`src/rtl/reg8_op_arbiter_if.sv`:
```
// Request/ack and datapath-control bundle for the reg8 operation arbiter.
// master = requester side, slave = arbiter.
interface reg8_op_arbiter_if #(
  parameter int CNT_W = 8
);
  logic             req0;
  logic [1:0]       op0;
  logic [3:0]       arg0;
  logic             ack0;
  logic             req1;
  logic [1:0]       op1;
  logic [3:0]       arg1;
  logic             ack1;
  logic             A;
  logic             B;
  logic             C;
  logic [3:0]       D;
  logic             busy;
  logic             gnt_id;
  logic [CNT_W-1:0] done_cnt;

  modport master (
    output req0, op0, arg0, req1, op1, arg1,
    input  ack0, ack1, A, B, C, D, busy, gnt_id, done_cnt
  );

  modport slave (
    input  req0, op0, arg0, req1, op1, arg1,
    output ack0, ack1, A, B, C, D, busy, gnt_id, done_cnt
  );
endinterface

```
`src/rtl/reg8_op_arbiter.sv`:
```
// Round-robin arbiter sharing the 8-bit register datapath between two
// requesters. Drives A/B/C/D for HOLD_CYCLES per operation, then acks.
// Every output comes straight from a flop; the grant edge already loads
// the strobes so they are high from the sampling edge onward.
module reg8_op_arbiter #(
  parameter int HOLD_CYCLES = 2,
  parameter int CNT_W       = 8
) (
  input logic               clk,
  input logic               rstN,
  reg8_op_arbiter_if.slave  bus
);

  typedef enum logic [1:0] {IDLE, DRIVE, DONE} state_t;

  localparam logic [3:0] HOLD_LD = 4'(HOLD_CYCLES - 1);

  state_t           state_q, state_d;
  logic [3:0]       hold_q, hold_d;
  logic [1:0]       op_q, op_d;
  logic [3:0]       arg_q, arg_d;
  logic             gnt_q, gnt_d;
  logic             last_q, last_d;
  logic [CNT_W-1:0] cnt_q, cnt_d;
  logic [2:0]       abc_q, abc_d;
  logic [3:0]       d_q, d_d;
  logic             ack0_q, ack0_d;
  logic             ack1_q, ack1_d;
  logic             busy_q, busy_d;
  logic             win;

  // opcode -> {A,B,C}
  function automatic logic [2:0] strobes(input logic [1:0] op);
    case (op)
      2'b00:   strobes = 3'b100;
      2'b01:   strobes = 3'b010;
      2'b10:   strobes = 3'b001;
      default: strobes = 3'b111;
    endcase
  endfunction

  // Next-state and next-output logic; ties go to the requester not served last
  always_comb begin
    state_d = state_q;
    hold_d  = hold_q;
    op_d    = op_q;
    arg_d   = arg_q;
    gnt_d   = gnt_q;
    last_d  = last_q;
    cnt_d   = cnt_q;
    abc_d   = 3'b000;
    d_d     = d_q;
    ack0_d  = 1'b0;
    ack1_d  = 1'b0;
    busy_d  = busy_q;
    win     = (bus.req0 && bus.req1) ? ~last_q : bus.req1;
    case (state_q)
      IDLE: begin
        busy_d = 1'b0;
        if (bus.req0 || bus.req1) begin
          state_d = DRIVE;
          hold_d  = HOLD_LD;
          gnt_d   = win;
          op_d    = win ? bus.op1  : bus.op0;
          arg_d   = win ? bus.arg1 : bus.arg0;
          abc_d   = strobes(op_d);
          d_d     = arg_d;
          busy_d  = 1'b1;
        end
      end
      DRIVE: begin
        busy_d = 1'b1;
        d_d    = arg_q;
        if (hold_q == 4'd0) begin
          // Last drive cycle: drop strobes and ack on the way into DONE
          state_d = DONE;
          ack0_d  = ~gnt_q;
          ack1_d  = gnt_q;
          cnt_d   = cnt_q + 1'b1;
          last_d  = gnt_q;
        end else begin
          hold_d = hold_q - 4'd1;
          abc_d  = strobes(op_q);
        end
      end
      DONE: begin
        busy_d  = 1'b0;
        state_d = IDLE;
      end
      default: begin
        busy_d  = 1'b0;
        state_d = IDLE;
      end
    endcase
  end

  // State and output registers with synchronous reset
  always_ff @(posedge clk) begin
    if (!rstN) begin
      state_q <= IDLE;
      hold_q  <= 4'd0;
      op_q    <= 2'd0;
      arg_q   <= 4'd0;
      gnt_q   <= 1'b0;
      last_q  <= 1'b1;
      cnt_q   <= '0;
      abc_q   <= 3'b000;
      d_q     <= 4'd0;
      ack0_q  <= 1'b0;
      ack1_q  <= 1'b0;
      busy_q  <= 1'b0;
    end else begin
      state_q <= state_d;
      hold_q  <= hold_d;
      op_q    <= op_d;
      arg_q   <= arg_d;
      gnt_q   <= gnt_d;
      last_q  <= last_d;
      cnt_q   <= cnt_d;
      abc_q   <= abc_d;
      d_q     <= d_d;
      ack0_q  <= ack0_d;
      ack1_q  <= ack1_d;
      busy_q  <= busy_d;
    end
  end

  assign bus.A        = abc_q[2];
  assign bus.B        = abc_q[1];
  assign bus.C        = abc_q[0];
  assign bus.D        = d_q;
  assign bus.ack0     = ack0_q;
  assign bus.ack1     = ack1_q;
  assign bus.busy     = busy_q;
  assign bus.gnt_id   = gnt_q;
  assign bus.done_cnt = cnt_q;

endmodule
```
`src/flat_wrapper.sv`:
```
// flat-port wrapper written by rule: the top's interface ports become plain ports
module reg8_op_arbiter_flat 
#(
  parameter int HOLD_CYCLES = 2,
  parameter int CNT_W       = 8
)
  (clk, rstN, bus_req0, bus_op0, bus_arg0, bus_req1, bus_op1, bus_arg1, bus_ack0, bus_ack1, bus_A, bus_B, bus_C, bus_D, bus_busy, bus_gnt_id, bus_done_cnt);
  reg8_op_arbiter_if #(.CNT_W(CNT_W)) bus_i ();
  input logic clk;
  input logic rstN;
  input wire logic [$bits(bus_i.req0)-1:0] bus_req0;
  input wire logic [$bits(bus_i.op0)-1:0] bus_op0;
  input wire logic [$bits(bus_i.arg0)-1:0] bus_arg0;
  input wire logic [$bits(bus_i.req1)-1:0] bus_req1;
  input wire logic [$bits(bus_i.op1)-1:0] bus_op1;
  input wire logic [$bits(bus_i.arg1)-1:0] bus_arg1;
  output wire logic [$bits(bus_i.ack0)-1:0] bus_ack0;
  output wire logic [$bits(bus_i.ack1)-1:0] bus_ack1;
  output wire logic [$bits(bus_i.A)-1:0] bus_A;
  output wire logic [$bits(bus_i.B)-1:0] bus_B;
  output wire logic [$bits(bus_i.C)-1:0] bus_C;
  output wire logic [$bits(bus_i.D)-1:0] bus_D;
  output wire logic [$bits(bus_i.busy)-1:0] bus_busy;
  output wire logic [$bits(bus_i.gnt_id)-1:0] bus_gnt_id;
  output wire logic [$bits(bus_i.done_cnt)-1:0] bus_done_cnt;
  assign bus_i.req0 = bus_req0;
  assign bus_i.op0 = bus_op0;
  assign bus_i.arg0 = bus_arg0;
  assign bus_i.req1 = bus_req1;
  assign bus_i.op1 = bus_op1;
  assign bus_i.arg1 = bus_arg1;
  assign bus_ack0 = bus_i.ack0;
  assign bus_ack1 = bus_i.ack1;
  assign bus_A = bus_i.A;
  assign bus_B = bus_i.B;
  assign bus_C = bus_i.C;
  assign bus_D = bus_i.D;
  assign bus_busy = bus_i.busy;
  assign bus_gnt_id = bus_i.gnt_id;
  assign bus_done_cnt = bus_i.done_cnt;
  reg8_op_arbiter #(.HOLD_CYCLES(HOLD_CYCLES), .CNT_W(CNT_W)) u_core (.clk(clk), .rstN(rstN), .bus(bus_i));
endmodule
```
`config.mk`:
```
export PLATFORM = ihp-sg13g2
export DESIGN_NAME = reg8_op_arbiter_flat
export DESIGN_NICKNAME = d
export VERILOG_FILES = /design/src/rtl/reg8_op_arbiter_if.sv /design/src/rtl/reg8_op_arbiter.sv /design/src/flat_wrapper.sv
export SDC_FILE = /design/constraint.sdc
export NUM_CORES = 1
export LEC_CHECK = 0
export BUFFER_PORTS_ARGS = -buffer_cell sg13g2_buf_1
export CAP_MARGIN = 20
export CORE_AREA = 18 18 104 107
export DETAILED_ROUTE_END_ITERATION = 10
export DIE_AREA = 0 0 122 125
export GPL_ROUTABILITY_DRIVEN = 0
export SLEW_MARGIN = 5
export SYNTH_ARGS = -nofsm -noshare
export SYNTH_HDL_FRONTEND = slang
export SYNTH_SLANG_ARGS = --single-unit
```
`constraint.sdc`:
```
create_clock -name clk -period 1 [get_ports clk]
set_input_delay 0.05 -clock clk [delete_from_list [all_inputs] [get_ports clk]]
set_output_delay 0.05 -clock clk [all_outputs]
set_load 0.01 [all_outputs]
```
# After elaboration in Yosys (flattened, before gate mapping)
# Index checks and enable logic that the tools add are counted.
# Widths: inputs -> output; s select.
op_classes:
  n_bitwise: 2
  n_shift: 0
  multipliers: 0
  n_eq_ne: 8
  muxes: 18
  n_div: 0
  order_cmp: 0
  reduce_logical: 13
  addsub: 2
op_table:
  columns: ["operator", "count"]
  rows:
  - ["$pmux 3 s3", 2]
  - ["$mux 4", 4]
  - ["$pmux 4 s2", 2]
  - ["$add 8x1->8 const B", 1]
  - ["$reduce_and 2->1", 4]
  - ["$eq 2x1->1 const B", 3]
  - ["$logic_not 2->1", 3]
  - ["$mux 2", 3]
  - ["$mux 3", 2]
  - ["$pmux 3 s2", 1]
  - ["$reduce_and 3->1", 2]
  - ["$eq 2x2->1 const B", 2]
  - ["$logic_not 4->1", 1]
  - ["$ne 2x1->1 const B", 2]
  - ["$pmux 2 s2", 1]
  - ["$sub 4x1->4 const B", 1]
  - ["$mux 1", 2]
  - ["$ne 2x2->1 const B", 1]
  - ["$not 1->1", 2]
  - ["$pmux 1 s2", 1]
  - ["$reduce_bool 2->1", 1]
  - ["$logic_and 1x1->1", 1]
  - ["$logic_or 1x1->1", 1]
totals:
  latch_bits: 0
  n_memories: 0
  word_cells: 55
  reg_bits: 32
  input_bits: 16
  rom_bits: 0
  ram_bits: 0

# Logic depth before layout (Yosys ltp)
# Gate-level depths: netlist (run 1).
logic_depth:
  word_depth: 7
  mapped_depth: 5
  depth_no_buf: 4

# Worst setup path after synthesis (run 1)
# No wires, ideal clock.
synth_path:
  path_type: "register to register"
  from: "register u_core.cnt_q[0], in the netlist u_core.bus.done_cnt[0]"
  to: "register u_core.cnt_q[7], in the netlist u_core.bus.done_cnt[7]"
  period_less_slack_ns: 0.977
  setup_slack_ns: 0.023
  path_stages_with_launch: 5
  t_arrival_ns: 0.856
  setup_time_ns: 0.122
  path_buffers: 0
  path_cell_list: "dfrbpq_1 > and2_1 > nand4_1 > nor3_1 > mux2_1"
synth_via:
  elab_chain_len: 1
synth_lines:
  columns: ["item", "line", "source"]
  rows:
  - ["start, declared", "reg8_op_arbiter.sv:24", "logic [CNT_W-1:0] cnt_q, cnt_d;"]
  - ["start signal, assigned", "reg8_op_arbiter.sv:119", "cnt_q <= cnt_d;"]
  - ["$add 8x1->8", "reg8_op_arbiter.sv:79", "cnt_d = cnt_q + 1'b1;"]
# No other way between the ends.
# A chain may end at the register's enable or synchronous reset.

# Worst setup path after layout (run 1)
layout_path:
  from: "register u_core.state_q[0]"
  to: "register u_core.cnt_q[7], in the netlist u_core.bus.done_cnt[7]"
layout_via:
  elab_chain_len: 2
layout_lines:
  columns: ["item", "line", "source"]
  rows:
  - ["start, declared", "reg8_op_arbiter.sv:18", "state_t state_q, state_d;"]
  - ["start signal, assigned", "reg8_op_arbiter.sv:113", "state_q <= state_d;"]
  - ["$eq 2x1->1", "reg8_op_arbiter.sv:57", "case (state_q)"]
  - ["$reduce_and 2->1 (no line)", null, null]
# No other way between the ends.

==> flow_summary.toml, run 1 <==
[synth]
netlist_area_mm2 = 0.00288
synth_area_leaders = "dfrbpq_1 54%, a21oi_1 6.3%, o21ai_1 5.0%"
syn_inst = 171
synth_seq_area_share_pct = 54.4
synth_flop_cell = "dfrbpq_1"
yosysWarningCount = 1
yosys-top-cells-count = "32 x dfrbpq_1, 20 x a21oi_1, 16 x nor2_1, 16 x o21ai_1"
yosys.area.top_type = "dfrbpq_1"
avgSynthCellArea_um2 = 16.8
synth_seq_cells = 32
synthDistinctLibCells = 29
synthMostInstantiatedCell = "dfrbpq_1"
synth_top_area_share_pct = 54.4

[placed_design]
pre_cts_ws_ps = -9.63
dp_cells = 247
place_hpwl_mm = 3.91
portBuffers = 34

[timing]
setup_ws_ps = 14.5
grt_setup_unrepaired = "true"
fin_crit_ps = 985
drv_fanout = 0
max_freq_mhz = 1010
worst_slew_pin_slew_ps = 213
drv_slew = 0
finClkSkew_ps = 5.94
setup_viol = 0
whs_ps = 57.0
hold_violations = 0
relSlewSlack_pct = 91.5
finalCritPeriodShare_pct = 98.5

[floorplanning]
die-area_mm2 = 0.0153
die_h_um = 125
design.portCount = 35
nWellTaps = 0
core-area_mm2 = 0.00743
start_util_pct = 38.8
die_w_um = 122
num_rows = 23

[job]
cap_violations = 0

[setup_path]
slowest_stage = "dfrbpq_2"
cp_max_fo = 4
path_cells = "nor2b_2 -> nand4_1 -> buf_1 -> nor3_2 -> mux2_1"
cp.depth = 5
required_ps = 1100
path_class = "reg -> reg"
critPathArrivalTime_ps = 1080
max_stage_delay_ps = 200
r2r_start = "u_core.state_q[0]"
crit_family = "simple AND/OR/NAND/NOR gates"
cp-start-kind = "flip-flop"
end_kind = "flip-flop"
crit_start = "u_core.state_q[0]"
critPathBufInv = 1
reg2reg_depth = 5

[detailed_routing]
dr.pass1.iters = 4
avgViaCountPerCell = 5.21
initialDrtViolationCount = 42
post_drt_wl_per_cell_um = 18.8
ant_nets = 0
vias = 1365
drt-total-wl_mm = 4.92
drc_errors = 0

[clock_network]
htreeDepth = 3
ctsRootBufferMaster = "buf_4"
worst_setup_hold_path_clk_slew_ps = 40
postCtsHoldBufs = 0
ctsLongestPathBuffers = 2
cts_tree = "done"
numCtsBuffers = 9
cts.sinks = 32
clk_latency_ps = 220

[min_path]
min_path_cells = 3
hold_start = "rstN"
worstHoldPathType = "in -> reg"

[layout]
final_cell_count_no_fill = 262
area_growth_pct = 26.3
utilization_pct = 49.0
diodes = 0
drive_above_1_share_pct = 9.16
nets = 280

[power_and_ir_drop]
power.total_mw = 2.78
clockPowerShare_pct = 21.9
ir_drop_mv = 8.22
power.leakage_nw = 246
p_switching_mw = 0.483
sequentialPowerShare_pct = 67.0
combPwrFrac_pct = 11.1
power.density_mw_per_mm2 = 765
p_int_mw = 2.30
swShare_pct = 17.4

[global_routing]
grt_use_total_pct = 4.94
antenna_found_initial = 0
overflow = 0
grt_max_degree = 9
grt_pass1_wl_mm = 8.21
grt_pass1_vias = 1402

[outcome]
outcome = "finished, final reports clean"
-- power groups by stage --
stage                     Clock (mW)  Combinational, mW  Sequential, mW
final                          0.609              0.310            1.86
after global routing           0.696              0.353            1.87
after CTS                      0.637              0.304            1.86
after detailed placement           0              0.300            1.88
after global placement             0              0.297            1.88
after floorplan                    0              0.186            1.89
-- routing by layer --
layer   vias up  track usage (%)  routed length, um  share of wire, %
Metal5        -                0                  0                 0
Metal4        0                0                116               2.4
Metal3       18             8.15               2130                43
Metal2      582             11.9               2670                54
Metal1      765                -                  -                 -
-- worst paths after layout --
kind                            slack (ps)                endpoint
worst max-delay path                    10  u_core.bus.done_cnt[7]
worst min-delay path                    60       u_core.state_q[0]
worst max register to register          10  u_core.bus.done_cnt[7]
worst min register to register         290         u_core.bus.ack0
-- state kept, by name, indices dropped and copies added (netlist names) --
register             flops
u_core.bus.done_cnt      8
u_core.arg_q             4
u_core.bus.D             4
u_core.hold_q            4
u_core.abc_q             3
u_core.op_q              2
u_core.state_q           2
u_core.bus.ack0          1
u_core.bus.ack1          1
u_core.bus.busy          1
u_core.bus.gnt_id        1
u_core.last_q            1
-- what timing repair did --
action	4_1_cts	5_1_grt
setup endpoints to repair	2	13
pin swaps	1	4
gates resized for setup	2	5
setup buffers	2	5
-- final cells by class --
| cell class | instances | area (um^2) |
|---|---|---|
| clock buffers | 9 | 131 |
| fillers | 463 | 3790 |
| inverters | 11 | 59.9 |
| multi-input cells | 119 | 1180 |
| flip-flops and latches | 32 | 1570 |
| tie cells | 32 | 232 |
| repair buffers | 59 | 463 |
-- layout by cell type (no fill, tap or decap), types with 4 or more instances in the layout --
master and n:
a21oi_1 20, a22oi_1 4, and2_1 5, and3_1 6
buf_1 51, buf_2 6, buf_4 10, dfrbpq_1 31
inv_1 11, mux2_1 4, nand2_1 11, nand2b_1 6
nand4_1 5, nor2_1 14, nor3_1 5, o21ai_1 16
tiehi 32
-- through the flow --
stage | TNS [ps] | area, um^2
final | 0 | 3640
after global placement | 0 | 3440
after detailed placement | -9.63 | 3440
after CTS | 0 | 3590
after floorplan | 0 | 3110
after global routing | -193 | 3640
-- worst reg2reg max path: stages, from the launching register on --
cell and delay [ps]:
dfrbpq_2 200, nor2b_2 130, nand4_1 180, buf_1 120, nor3_2 70, mux2_1 170
-- logic make-up after synthesis --
group	share of synthesized area, %
xor gates and xnor gates	3.02
other	0.252
and+or+nand+nor	21.3
buffers and inverters	4.72
DFF	54.4
muxes	2.52
AOI/OAI and AO/OA	13.8
No activity file was read; power rests on OpenSTA's default activity.
==> inputs of run 2 (changes only) <==
- ABC_AREA: unset -> 1
- CORE_AREA: 18 18 104 107 -> 18 18 103 106
- DIE_AREA: 0 0 122 125 -> 0 0 121 124
- clock period: 1 -> 0.8 ns (I/O delays scaled with it)
==> run 2 against run 1 <==
Compared with the run above: the run now ends with negative setup slack unresolved; synthesized cell count up 4.1%; count of clock-buffer cells in the layout up 7; wire length up 6.9%; clock skew about the same; combinational power up 110%; setup slack worse by 120 ps; sequential power up 28%; die area down 1.6%; critical endpoint unchanged.
==> flow_summary.toml, run 2 <==
[outcome]
outcome = "complete, but fails checks"
failed_checks = "negative setup slack"

[min_path]
worstHoldPathType = "in -> reg"
hold_start = "bus_arg1[1]"
hold_end = "u_core.arg_q[1]"
min_path_cells = 4

[global_routing]
gr-usage-metal3_pct = 7.01
overflow = 0
grt_max_degree = 9
grt_pass1_wl_mm = 8.42
grt_pass1_vias = 1414
grt_use_metal4_pct = 0
grtUsagemetal2_pct = 14.2
busiest_layer = "Metal2"
antenna_found_initial = 0
grt_use_total_pct = 5.12

[timing]
whs_ps = 88.5
grt_setup_unrepaired = "true"
finClkSkew_ps = 5.61
worst_slew_pin_slew_ps = 176
setup_viol = 29
relSlewSlack_pct = 93.0
drv_fanout = 0
setup_ws_ps = -102
drv_slew = 0
hold_violations = 0
fin_crit_ps = 902
setup_tns_ps = -1220
max_freq_mhz = 1110
finalCritPeriodShare_pct = 113

[synth]
yosysWarningCount = 1
syn_inst = 178
yosys-top-cells-count = "39 x nand2_1, 32 x dfrbpq_1, 22 x a21oi_1, 16 x nor2_1, 15 x inv_1"
netlist_area_mm2 = 0.00278
yosys.area.top_type = "dfrbpq_1"
synthDistinctLibCells = 24
synth_seq_area_share_pct = 56.4
synth_area_leaders = "dfrbpq_1 56%, nand2_1 10%, a21oi_1 7.2%"
synth_seq_cells = 32
synth_top_area_share_pct = 56.4
synthMostInstantiatedCell = "nand2_1"
synth_flop_cell = "dfrbpq_1"
avgSynthCellArea_um2 = 15.6

[power_and_ir_drop]
power.leakage_nw = 226
p_switching_mw = 0.805
power.total_mw = 3.96
clockPowerShare_pct = 22.8
ir_drop_mv = 10.0
sequentialPowerShare_pct = 60.4
swShare_pct = 20.3
p_int_mw = 3.16
combPwrFrac_pct = 16.7
power.density_mw_per_mm2 = 994

[layout]
diodes = 0
drive_above_1_share_pct = 24.4
largest_reg_flops = 8
area_growth_pct = 43.4
multi_input_area_mm2 = 0.00122
regArea_mm2 = 0.00158
fillerInstances = 438
mostFrequentLayoutCells = "70 x buf_1, 32 x tiehi, 27 x dfrbpq_1"
nets = 310
utilization_pct = 54.3
final_common_cell = "buf_1"
fin_area_mm2 = 0.00399

[setup_path]
reg2reg_depth = 7
end_kind = "flip-flop"
critPathArrivalTime_ps = 1010
r2r-end = "u_core.bus.done_cnt[7]"
rrSetupSlack_ps = -100
cp_max_fo = 7
required_ps = 910
path_class = "reg -> reg"
r2r_start = "u_core.hold_q[1]"
cp-start-kind = "flip-flop"

[detailed_routing]
vias = 1385
drt-total-wl_mm = 5.25
dr.pass1.iters = 4
drc_errors = 0
initialDrtViolationCount = 67
avgViaCountPerCell = 4.63
ant_nets = 0
post_drt_wl_per_cell_um = 17.6

[clock_network]
postCtsHoldBufs = 0
cts_tree = "done"
numCtsBuffers = 9
cts.sinks = 32
htreeDepth = 3
ctsLongestPathBuffers = 2
ctsRootBufferMaster = "buf_4"
clk_latency_ps = 220
worst_setup_hold_path_clk_slew_ps = 40

[floorplanning]
die_w_um = 121
die-area_mm2 = 0.0150
core-area_mm2 = 0.00734
nWellTaps = 0
die_h_um = 124
num_rows = 23
start_util_pct = 37.8
design.portCount = 35

[job]
cap_violations = 0

[placed_design]
portBuffers = 34
place_area_mm2 = 0.00356
place_hpwl_mm = 4.04
-- run 2: cell types whose count changed in the layout (fill, tap and decap cells not counted), moves of 5 or more --
| cell | delta |
|---|---|
| nand2_1 | +13 |
| nor2_2 | +6 |
| nand2_2 | +17 |
| buf_1 | +19 |
| o21ai_1 | -14 |
| nand3_1 | +9 |
| nor3_2 | +5 |
| nand4_1 | -5 |
| and3_1 | -6 |
| a21oi_2 | +6 |
| nor2_1 | -5 |
-- run 2: how the worst max path moves through the flow --
stage | start | slack [ps] | end | depth (start not counted)
CTS | u_core.hold_q[0] | -80 | u_core.bus.done_cnt[7] | 8
global placement | u_core.state_q[0] | -90 | u_core.bus.done_cnt[4] | 7
finish | u_core.hold_q[1] | -100 | u_core.bus.done_cnt[7] | 7
detailed placement | u_core.hold_q[0] | -80 | u_core.hold_q[1] | 8
global route | u_core.hold_q[1] | -170 | u_core.bus.done_cnt[7] | 8
floorplan | u_core.state_q[0] | -100 | u_core.bus.done_cnt[7] | 9
-- run 2: cell families after synthesis --
kind of cell           after synthesis  share of synthesized area (%)
AND/OR/NAND/NOR                     95                           28.3
AO/OA/AOI/OAI                       29                           9.92
XOR/XNOR                             1                          0.522
buffers and inverters               20                           4.63
other                                1                          0.261
flip-flops                          32                           56.4
-- run 2: repair_timing --
item                                    in CTS  in global routing
cloned                                       0                  0
endpoints found under the setup margin      30                 32
endpoints found under the hold margin        0                  0
pin swaps                                   12                 14
setup buffers                                4                  1
gates resized for setup                     27                 22
-- run 2: worst max-delay path, stage by stage (launching register included) --
cell and delay, ps:
dfrbpq_2 190, nor3_2 100, nand3_1 100, buf_4 110, nor2b_2 80, nand2b_2 80, nor2_1 90, nor2_2 50
-- run 2: layout make-up --
type,instances,share of cell area [%]
sequential,32,39.6
multi-input combinational,125,30.6
timing repair buffer,77,16.4
tie,32,5.83
clock buffer,16,4.55
inverter,17,3.10
-- run 2: power groups by stage --
stage | logic, mW | clock network (mW) | registers, mW
floorplan | 0.274 | 0 | 2.42
global placement | 0.531 | 0 | 2.41
detailed placement | 0.539 | 0 | 2.41
CTS | 0.616 | 0.934 | 2.39
global route | 0.738 | 1.02 | 2.40
finish | 0.663 | 0.905 | 2.39
-- run 2: routing by layer --
layer,vias up,wire length [um]
Metal5,-,0
Metal4,0,86
Metal3,23,1860
Metal2,547,3300
Metal1,815,-
-- run 2: metrics by stage --
step / setup WS, ps / std cells
detailed placement: -83.3 / 278
global route: -173 / 299
global placement: -88.3 / 278
floorplan: -104 / 209
finish: -102 / 299
CTS: -82.7 / 298
==> inputs of run 3 (changes only) <==
- BUFFER_PORTS_ARGS: -buffer_cell sg13g2_buf_1 -> unset
- CORE_AREA: 18 18 103 106 -> 18 18 109 112
- DIE_AREA: 0 0 121 124 -> 0 0 127 130
- DONT_BUFFER_PORTS: unset -> 1
- PLACE_DENSITY: unset -> 0.5
==> run 3 against run 2 <==
Compared with the run above: register-to-register slack about the same; non-clock buffer count decreased by 27; cell area decreased by 3.5%; sequential power about the same; clock power increased by 0.9%; the flow finishes with violations (negative hold slack, negative setup slack); critical path type unchanged; cell count decreased by 9.0%; clock skew about the same; core utilization decreased by 7.5 points; power decreased by 0.57%; sequential cell count unchanged; first-iteration DRC count increased by 6.0%.
==> flow_summary.toml, run 3 (synthesis results as in run 2) <==
[outcome]
outcome = "complete, but fails checks"
failed_checks = "negative hold slack, negative setup slack"

[global_routing]
grt_max_degree = 9
grt_pass1_wl_mm = 8.20
grt_use_metal4_pct = 0
grt_use_total_pct = 4.64
antenna_found_initial = 0
grtUsagemetal2_pct = 12.0
grt_pass1_vias = 1361
overflow = 0
busiest_layer = "Metal2"
gr-usage-metal3_pct = 7.10

[timing]
hold_violations = 8
setup_viol = 27
setup_ws_ps = -99.5
fin_crit_ps = 900
worst_slew_pin_slew_ps = 190
finClkSkew_ps = 5.66
setup_tns_ps = -1300
drv_slew = 0
drv_fanout = 0
grt_setup_unrepaired = "true"
max_freq_mhz = 1110
relSlewSlack_pct = 92.4
finalCritPeriodShare_pct = 112
whs_ps = -99.4

[power_and_ir_drop]
p_int_mw = 3.14
ir_drop_mv = 8.81
clockPowerShare_pct = 23.2
swShare_pct = 20.3
p_switching_mw = 0.801
power.leakage_nw = 288
combPwrFrac_pct = 15.5
sequentialPowerShare_pct = 61.3
power.density_mw_per_mm2 = 1020

[layout]
final_cell_count_no_fill = 272
nets = 283
largest_reg_flops = 8
final_common_cell = "buf_1"
fin_area_mm2 = 0.00385
area_growth_pct = 38.4
mostFrequentLayoutCells = "41 x buf_1, 32 x tiehi, 28 x dfrbpq_1"
diodes = 0
drive_above_1_share_pct = 30.9
utilization_pct = 46.7

[detailed_routing]
wl_metal2_mm = 3.13
drc_errors = 0
avgViaCountPerCell = 4.76
ant_nets = 0
post_drt_wl_per_cell_um = 19.3
wl_metal4_um = 36
vias = 1296
initialDrtViolationCount = 71
drt-total-wl_mm = 5.25
wl_metal3_mm = 2.08
dr.pass1.iters = 4

[placed_design]
dp_cells = 246
pre_cts_ws_ps = -78.5
place_hpwl_mm = 3.93
portBuffers = 0
place_area_mm2 = 0.00331

[setup_path]
end_kind = "flip-flop"
required_ps = 890
critPathArrivalTime_ps = 990
path_class = "reg -> reg"
cp_max_fo = 6
cp-start-kind = "flip-flop"

[clock_network]
ctsRootBufferMaster = "buf_4"
cts_tree = "done"
ctsLongestPathBuffers = 2
clk_latency_ps = 220
htreeDepth = 3
worst_setup_hold_path_clk_slew_ps = 40
numCtsBuffers = 9
cts.sinks = 32

[floorplanning]
core-area_mm2 = 0.00823
die-area_mm2 = 0.0165
start_util_pct = 33.8
die_w_um = 127
num_rows = 24
design.portCount = 35
die_h_um = 130
nWellTaps = 0

[job]
cap_violations = 0

[min_path]
worstHoldPathType = "in -> reg"
[run 3: worst max-delay path, cell delays in order (launching register included)]
cell and delay, ps:
dfrbpq_2 190, nor3_2 100, nand3_1 90, buf_4 110, nor2_2 90, buf_2 100
nor2_2 30, nor3_2 60
[run 3: layout make-up]
class                      instances  area [um^2]
multi-input combinational        125         1270
tie                               32          232
clock buffer                      16          181
timing repair buffer              50          475
fill                             521         4380
inverter                          17          116
sequential                        32         1570
[run 3: power groups by stage]
stage	clock [mW]	sequential, mW	combinational [mW]
floorplan	0	2.42	0.274
global placement	0	2.43	0.451
detailed placement	0	2.43	0.450
CTS	0.943	2.41	0.546
global route	1.00	2.43	0.687
finish	0.913	2.42	0.610
[run 3: path summary, 6_finish.rpt]
check / slack (ps) / from / cells past startpoint / endpoint
max: -100 / u_core.hold_q[0] / 7 / u_core.bus.done_cnt[3]
min: -100 / rstN / 2 / u_core.bus.done_cnt[7]
max reg2reg: -100 / u_core.hold_q[0] / 7 / u_core.bus.done_cnt[3]
min reg2reg: 310 / u_core.arg_q[2] / 2 / u_core.arg_q[2]
[run 3: timing repair]
action | in CTS | in global routing
pin swaps | 9 | 14
setup buffers | 7 | 6
hold endpoints to repair | 8 | 8
gates resized for setup | 23 | 34
setup endpoints to repair | 29 | 32
[run 3: stage by stage]
stage	hold slack, ps	power (mW)
5_1_grt	-123	4.11
4_1_cts	-110	3.90
3_3_place_gp	127	2.89
3_5_place_dp	128	2.88
6_report	-99.4	3.94
2_1_floorplan	120	2.70
[run 3: metal layers]
| layer | share of wire (%) | up-vias |
|---|---|---|
| Metal1 | - | 759 |
| Metal2 | 60 | 529 |
| Metal3 | 40 | 8 |
| Metal4 | 0.69 | 0 |
| Metal5 | 0 | - |
